===== config.mk =====
export PLATFORM = asap7
export DESIGN_NAME = lsu_rmw
export DESIGN_NICKNAME = d
export VERILOG_FILES = /design/src/rtl/lsu_rmw.sv
export SDC_FILE = /design/constraint.sdc
export NUM_CORES = 1
export LEC_CHECK = 0
export BUFFER_PORTS_ARGS = -buffer_cell BUFx2_ASAP7_75t_R
export CORE_MARGIN = 1
export CORE_UTILIZATION = 49
export CORNER = TC
export DETAILED_ROUTE_END_ITERATION = 10
export GPL_TIMING_DRIVEN = 1
export PLACE_DENSITY = 0.8
export SLEW_MARGIN = 20
export SYNTH_ARGS = -nofsm -noshare
export SYNTH_HDL_FRONTEND = slang
export SYNTH_SLANG_ARGS = --single-unit

===== constraint.sdc =====
# times in ps, capacitances in fF
create_clock -name clk_i -period 230 [get_ports clk_i]
set_input_delay 23 -clock clk_i [delete_from_list [all_inputs] [get_ports clk_i]]
set_output_delay 23 -clock clk_i [all_outputs]
set_load 2 [all_outputs]

===== src/rtl/lsu_rmw.sv =====
// Load/store unit that maps RISC-V byte/half/word accesses onto a word-only memory
// (sub-word stores use read-modify-write). Optional trap build: LSU_MISALIGN_TRAP_EN.
module lsu_rmw (
  input  logic        clk_i,
  input  logic        rst_i,
  input  logic        core_req_i,
  input  logic        core_we_i,
  input  logic [2:0]  core_size_i,
  input  logic [31:0] core_addr_i,
  input  logic [31:0] core_wd_i,
  output logic [31:0] core_rd_o,
  output logic        core_stall_o,
`ifdef LSU_MISALIGN_TRAP_EN
  output logic        core_misalign_o,
`endif
  output logic        mem_req_o,
  output logic        mem_we_o,
  output logic [31:0] mem_addr_o,
  output logic [31:0] mem_wd_o,
  input  logic [31:0] mem_rd_i
);

  typedef enum logic [1:0] {IDLE, LD_RESP, RMW_WR, DONE} state_t;

  state_t      state_q;
  logic [31:0] addr_q;
  logic [15:0] wd_q;
  logic [31:0] rd_q;
  logic [2:0]  size_q;
  logic        we_q;
  logic        mis_q;

  logic size_byte, size_half, size_word, misaligned;

  assign size_byte = (core_size_i[1:0] == 2'b00);
  assign size_half = (core_size_i[1:0] == 2'b01);
  assign size_word = !size_byte && !size_half;

`ifdef LSU_MISALIGN_TRAP_EN
  assign misaligned = (size_half && core_addr_i[0]) ||
                      (size_word && (core_addr_i[1:0] != 2'b00));
`else
  assign misaligned = 1'b0;
`endif

  // funct3[2] selects zero extension; funct3[1:0] selects the access width.
  function automatic logic [31:0] extract(input logic [31:0] w, input logic [2:0] sz,
                                          input logic [1:0] off);
    logic [7:0]  b;
    logic [15:0] h;
    b = w[{off, 3'b000} +: 8];
    h = off[1] ? w[31:16] : w[15:0];
    case (sz[1:0])
      2'b00:   return sz[2] ? {24'b0, b} : {{24{b[7]}}, b};
      2'b01:   return sz[2] ? {16'b0, h} : {{16{h[15]}}, h};
      default: return w;
    endcase
  endfunction

  function automatic logic [31:0] merge(input logic [31:0] w, input logic [2:0] sz,
                                        input logic [1:0] off, input logic [15:0] wd);
    logic [31:0] r;
    r = w;
    if (sz[1:0] == 2'b00) r[{off, 3'b000} +: 8] = wd[7:0];
    else                  r[{off[1], 4'b0000} +: 16] = wd;
    return r;
  endfunction

  always_ff @(posedge clk_i) begin
    if (rst_i) begin
      state_q <= IDLE;
      addr_q  <= '0;
      wd_q    <= '0;
      rd_q    <= '0;
      size_q  <= '0;
      we_q    <= 1'b0;
      mis_q   <= 1'b0;
    end else begin
      case (state_q)
        IDLE: if (core_req_i) begin
          addr_q <= core_addr_i;
          wd_q   <= core_wd_i[15:0];
          size_q <= core_size_i;
          we_q   <= core_we_i;
          mis_q  <= misaligned;
          if (misaligned)                  state_q <= DONE;
          else if (!core_we_i)             state_q <= LD_RESP;
          else if (size_word)              state_q <= DONE;
          else                             state_q <= RMW_WR;
        end
        LD_RESP: begin
          rd_q    <= extract(mem_rd_i, size_q, addr_q[1:0]);
          state_q <= DONE;
        end
        RMW_WR:  state_q <= DONE;
        default: state_q <= IDLE;
      endcase
    end
  end

  // Outputs depend on the live request in IDLE, so they are decoded combinationally
  // and forced to zero while reset is held.
  always_comb begin
    core_rd_o    = '0;
    core_stall_o = 1'b0;
    mem_req_o    = 1'b0;
    mem_we_o     = 1'b0;
    mem_addr_o   = '0;
    mem_wd_o     = '0;
`ifdef LSU_MISALIGN_TRAP_EN
    core_misalign_o = 1'b0;
`endif
    if (!rst_i) begin
      case (state_q)
        IDLE: if (core_req_i) begin
          core_stall_o = 1'b1;
          if (!misaligned) begin
            mem_req_o  = 1'b1;
            mem_addr_o = {core_addr_i[31:2], 2'b00};
            if (core_we_i && size_word) begin
              mem_we_o = 1'b1;
              mem_wd_o = core_wd_i;
            end
          end
        end
        LD_RESP: core_stall_o = 1'b1;
        RMW_WR: begin
          core_stall_o = 1'b1;
          mem_req_o    = 1'b1;
          mem_we_o     = 1'b1;
          mem_addr_o   = {addr_q[31:2], 2'b00};
          mem_wd_o     = merge(mem_rd_i, size_q, addr_q[1:0], wd_q);
        end
        default: begin
          core_rd_o = (we_q || mis_q) ? 32'h0 : rd_q;
`ifdef LSU_MISALIGN_TRAP_EN
          core_misalign_o = mis_q;
`endif
        end
      endcase
    end
  end

endmodule

==> results.toml, run 1 <==
[global_route]
grt_pass1_wl_mm = 3.70
grt_max_degree = 62
track_usage_pct = 12.4
grt_pass1_vias = 7423
grt_remaining_overflow = 0

[layout]
synthToLayoutAreaGrowth_pct = 32.4
multi_input_area_um2 = 56.6
fillers = 874
regArea_um2 = 25.1
diodes = 0
fin_area_um2 = 116
drive_gt1_share_pct = 59.4
num-nets-final = 1085

[clock_tree]
cts.sinks = 86
cts_tree = "done"
clockBufferDepth = 2
path_clk_slew_ps = 29
h-tree-depth = 3
clock_latency_ps = 65
cts_buffers = 9
root_buffer = "BUFx4"

[yosys]
synth_area_leaders = "DFFHQNx1, NOR2x1, OA211x2"
seq_area_frac_synth_pct = 28.6
synth_top_flop_cell = "DFFHQNx1"
ys_types = 26
synth_cells = 729
yosys.area.top_type = "DFFHQNx1"
ys_ff_latch = 86
synth_common_cells = "NOR2x1, DFFHQNx1, OA21x2"
yosysTopAreaCellShare_pct = 28.6
avgSynthCellArea_um2 = 0.120
yosysWarnings = 1
synth.most_common_cell = "NOR2x1"
synth_area_um2 = 87.7
synthArstFlopShare_pct = 0

[worst_setup_path]
critPathLaunch = "state_q[0]$_SDFFE_PP0P_"
r2r-start = "addr_q[1]$_SDFFE_PP0P_"
worstPathRequired_ps = 207
cp_max_fo = 5
end_kind = "primary output"
worstPathArrival_ps = 305
path_class = "flip-flop to primary output"
start_kind = "flip-flop"

[sta]
hold_violations = 0
slew_violations = 0
finClkSkew_ps = 4.40
relSlewSlack_pct = 51.3
setup_viol = 149
fmax_mhz = 3050
period_needed_ps = 328
rsz0062_at_grt = "true"
post-route-period-util_pct = 142
layout_setup_ws_ps = -97.7
worst_pin_slew_ps = 156

[placement]
gp_congestion = 0.609
port_buffers = 199
post_dp_cell_area_um2 = 105
place_hpwl_mm = 1.79

[detailed_routing]
antenna_left = 0
num_vias = 8051
routedWlPerCell_um = 2.29
dr.pass1.iters = 4
vias_per_cell = 7.42
remaining_drc_errors = 0
detail_route.wirelength_mm = 2.48
drt_iter0_markers = 351

[flow_run]
max-cap-violations = 0

[status]
violations = "negative setup slack"
status = "finished, violations left"

[floorplan]
die_w_um = 15.4
row_count = 49
start_util_pct = 49.7
die_y_um = 15.4
die_area_um2 = 236
core_um2 = 176
ioPinCount = 202

[min_path]
hold_class = "input port to flip-flop"
min_from = "core_wd_i[10]"

[pwr]
powerDensity_nw_per_um2 = 12700
peakVddDrop_mv = 4.10
leakage_nw = 116
power_w = 0.00148
-- cells in the final DEF, fill, tap and decap left out, types with 29 or more instances in the layout --
cell type and n:
BUFx6f 38, NOR2x1 96, OA21x2 79, BUFx2 206, DFFHQNx1 85, BUFx3 59
AO221x1 29, AO21x1 45, NAND2x1 67, OA211x2 73
-- logic make-up after synthesis --
logic type / after synthesis / share of synthesized area, %
AO/OA/AOI/OAI: 274 / 36.3
AND/OR/NAND/NOR: 266 / 26.8
buffers and inverters: 102 / 8.21
flip-flops: 86 / 28.6
other: 1 / 0.0499
-- path summary, 6_finish.rpt --
| path | depth (start not counted) | slack [ps] | to |
|---|---|---|---|
| hold / removal | 3 | 4 | wd_q[10]$_SDFFE_PP0P_ |
| hold reg to reg | 2 | 68 | addr_q[16]$_SDFFE_PP0P_ |
| setup reg to reg | 6 | -45 | rd_q[25]$_SDFFE_PP0P_ |
| setup / recovery | 6 | -98 | mem_wd_o[29] |
-- through the flow --
step	std cells	setup slack [ps]	util [%]	hold WS, ps	setup TNS, ps
finish	1085	-97.7	65.8	3.74	-9756
global route	1085	-106	65.8	-0.0657	-10966
CTS	1082	-94.8	64.1	1.69	-9834
detailed placement	1005	-26.7	59.5	52.8	-1771
global placement	1005	-23.6	59.5	52.9	-1555
floorplan	730	-11.2	-	33.8	-104
-- registers in the layout, indices dropped and copies added, names as in the netlist --
register / flops
state_q: 2
rd_q: 32
wd_q: 16
we_q: 1
size_q: 3
addr_q: 32
-- worst max-delay path, stage by stage, from the launching register on --
cell      delay [ps]
DFFHQNx1          72
BUFx3             34
INVx3             11
OR4x2             54
AOI21x1           20
AO221x2           28
BUFx6f            19
-- report_power, final --
| part | switching [W] | internal, W |
|---|---|---|
| clock | 0.000162 | 0.000154 |
| sequential | 0.0000380 | 0.000512 |
| combinational | 0.000286 | 0.000323 |
| total | 0.000486 | 0.000989 |
-- area by class of cell --
class	count	share of cell area, %
Clock buffer	13	1.55
Clock inverter	3	0.214
Inverter	27	1.08
Multi-Input combinational cell	541	48.8
Sequential cell	86	21.6
Tap cell	98	2.46
Tie cell	2	0.0754
Timing Repair Buffer	315	24.2
-- repair_timing --
action                                 CTS  global route
setup endpoints to repair              150           150
gates resized for setup                 40            78
hold buffers                            52             0
pin swaps                                6            16
setup buffers                            5             1
endpoints found under the hold margin   51             0
gates cloned                             4             2
-- routing by layer --
metal,wire (um),vias to the layer above,global-route usage (%)
M1,-,3099,-
M7,0,-,0
M6,0,0,0
M2,795,4070,27.7
M5,149,0,4.53
M4,386,145,4.21
M3,1150,737,23.9
No activity file was read; power rests on OpenSTA's default activity.
==> inputs of run 2 (changes only) <==
--- a/config.mk
+++ b/config.mk
@@ -7,11 +7,11 @@
 export LEC_CHECK = 0
 export BUFFER_PORTS_ARGS = -buffer_cell BUFx2_ASAP7_75t_R
 export CORE_MARGIN = 1
-export CORE_UTILIZATION = 49
+export CORE_UTILIZATION = 58
 export CORNER = TC
 export DETAILED_ROUTE_END_ITERATION = 10
 export GPL_TIMING_DRIVEN = 1
-export PLACE_DENSITY = 0.8
+export PLACE_DENSITY = 0.88
 export SLEW_MARGIN = 20
 export SYNTH_ARGS = -nofsm -noshare
 export SYNTH_HDL_FRONTEND = slang
==> constraint.sdc (replaced) <==
# times in ps, capacitances in fF
create_clock -name clk_i -period 421 [get_ports clk_i]
set_input_delay 42.1 -clock clk_i [delete_from_list [all_inputs] [get_ports clk_i]]
set_output_delay 42.1 -clock clk_i [all_outputs]
set_load 2 [all_outputs]
==> results.toml, run 2 (synthesis results as in run 1) <==
[status]
status = "finished clean"

[global_route]
grt_pass1_vias = 6819
track_usage_pct = 12.7
grt_max_degree = 65
grt_pass1_wl_mm = 3.38
grt_remaining_overflow = 0

[sta]
timing.hold.ws_ps = 3.50
relSlewSlack_pct = 22.3
setup_viol = 0
slew_violations = 0
hold_violations = 0
layout_setup_ws_ps = 13.9
worst_pin_slew_ps = 249
rsz0062_at_grt = "false"
finalSetupTns_ps = 0
finClkSkew_ps = 5.29
fmax_mhz = 2460
post-route-period-util_pct = 96.7
period_needed_ps = 407

[min_path]
hold_depth = 2
min_to = "wd_q[12]$_SDFFE_PP0P_"
min_from = "core_wd_i[12]"
hold_class = "input port to flip-flop"

[pwr]
peakVddDrop_mv = 2.85
power_w = 0.000764
powerDensity_nw_per_um2 = 7420
leakage_nw = 92.3

[worst_setup_path]
reg2reg_setup_slack_ps = 110
cp_max_fo = 17
worstPathArrival_ps = 365
end_kind = "primary output"
path_class = "flip-flop to primary output"
reg2reg_to = "rd_q[24]$_SDFFE_PP0P_"
start_kind = "flip-flop"
reg2reg_depth = 5
worstPathRequired_ps = 379
r2r-start = "addr_q[1]$_SDFFE_PP0P_"

[clock_tree]
clock_latency_ps = 67
clockBufferDepth = 2
root_buffer = "BUFx4"
cts_tree = "done"
path_clk_slew_ps = 31
cts_setup_buffers = 0
cts_buffers = 9
h-tree-depth = 3
cts.sinks = 86

[layout]
drive_gt1_share_pct = 53.2
synthToLayoutAreaGrowth_pct = 17.4
fillers = 827
num-nets-final = 985
multi_input_area_um2 = 55.4
top_regs = "addr_q x32, rd_q x32, wd_q x16"
final_cell_mix = "BUFx2, NOR2x1, DFFHQNx1, OA21x2, OA211x2"
diodes = 0
regArea_um2 = 25.1
final_common_cell = "BUFx2"

[floorplan]
core_um2 = 149
die_area_um2 = 204
start_util_pct = 58.9
ioPinCount = 202
row_count = 45
die_y_um = 14.3
die_w_um = 14.3

[detailed_routing]
routedWlPerCell_um = 2.27
detail_route.wirelength_mm = 2.22
num_vias = 7691
dr.pass1.iters = 4
remaining_drc_errors = 0
drt_iter0_markers = 308
antenna_left = 0
vias_per_cell = 7.87

[placement]
port_buffers = 199
pre_cts_slack_ps = 75.5
place_hpwl_mm = 1.63
gp_congestion = 0.638

[flow_run]
max-cap-violations = 0
==> run 2: how the worst max path moves through the flow <==
stage	startpoint	end	slack [ps]	depth (start not counted)
global placement	addr_q[0]$_SDFFE_PP0P_	mem_wd_o[3]	80	5
detailed placement	addr_q[0]$_SDFFE_PP0P_	mem_wd_o[1]	75	5
floorplan	addr_q[1]$_SDFFE_PP0P_	mem_wd_o[22]	152	6
finish	addr_q[0]$_SDFFE_PP0P_	mem_wd_o[1]	14	5
CTS	state_q[1]$_SDFFE_PP0P_	mem_wd_o[27]	20	5
global route	addr_q[0]$_SDFFE_PP0P_	mem_wd_o[22]	2	5
==> run 2: per-stage QoR <==
stage / instances / utilization (%) / instance area, um2
5_1_grt: 977 / 69.1 / 103
3_5_place_dp: 959 / 67.4 / 100
2_1_floorplan: 730 / - / 87.7
3_3_place_gp: 959 / 67.4 / 100
6_report: 977 / 69.1 / 103
4_1_cts: 976 / 69.1 / 103
==> run 2: critical path, cell delays in order (launching register included) <==
cell and delay (ps):
DFFHQNx1 107, INVx2 53, AO21x1 53, AO21x1 29, AO22x2 26, BUFx2 22
==> run 2: timing repair <==
item / in CTS / in global routing
hold buffers: 1 / 1
endpoints found under the setup margin: 14 / 0
resized for setup: 1 / 0
endpoints found under the hold margin: 1 / 1
==> run 2: cell type report <==
class	instances	area share, %
multi-input combinational	540	53.8
sequential	86	24.4
timing repair buffer	216	15.7
tap	90	2.55
clock buffer	12	1.85
inverter	27	1.18
clock inverter	4	0.552
tie	2	0.0849
==> run 2: where the power goes <==
part | leakage (nW) | switching (W) | internal (W)
sequential | 19.3 | 0.0000212 | 0.000280
clock | 3.07 | 0.0000907 | 0.0000952
combinational | 69.9 | 0.000140 | 0.000137
==> run 2: per-layer routing <==
layer / global-route usage [%] / routed length, um
M2: 27.5 / 710
M3: 23.7 / 1010
M4: 5.01 / 336
M5: 6.22 / 166
M6: 0 / 0
M7: 0 / 0
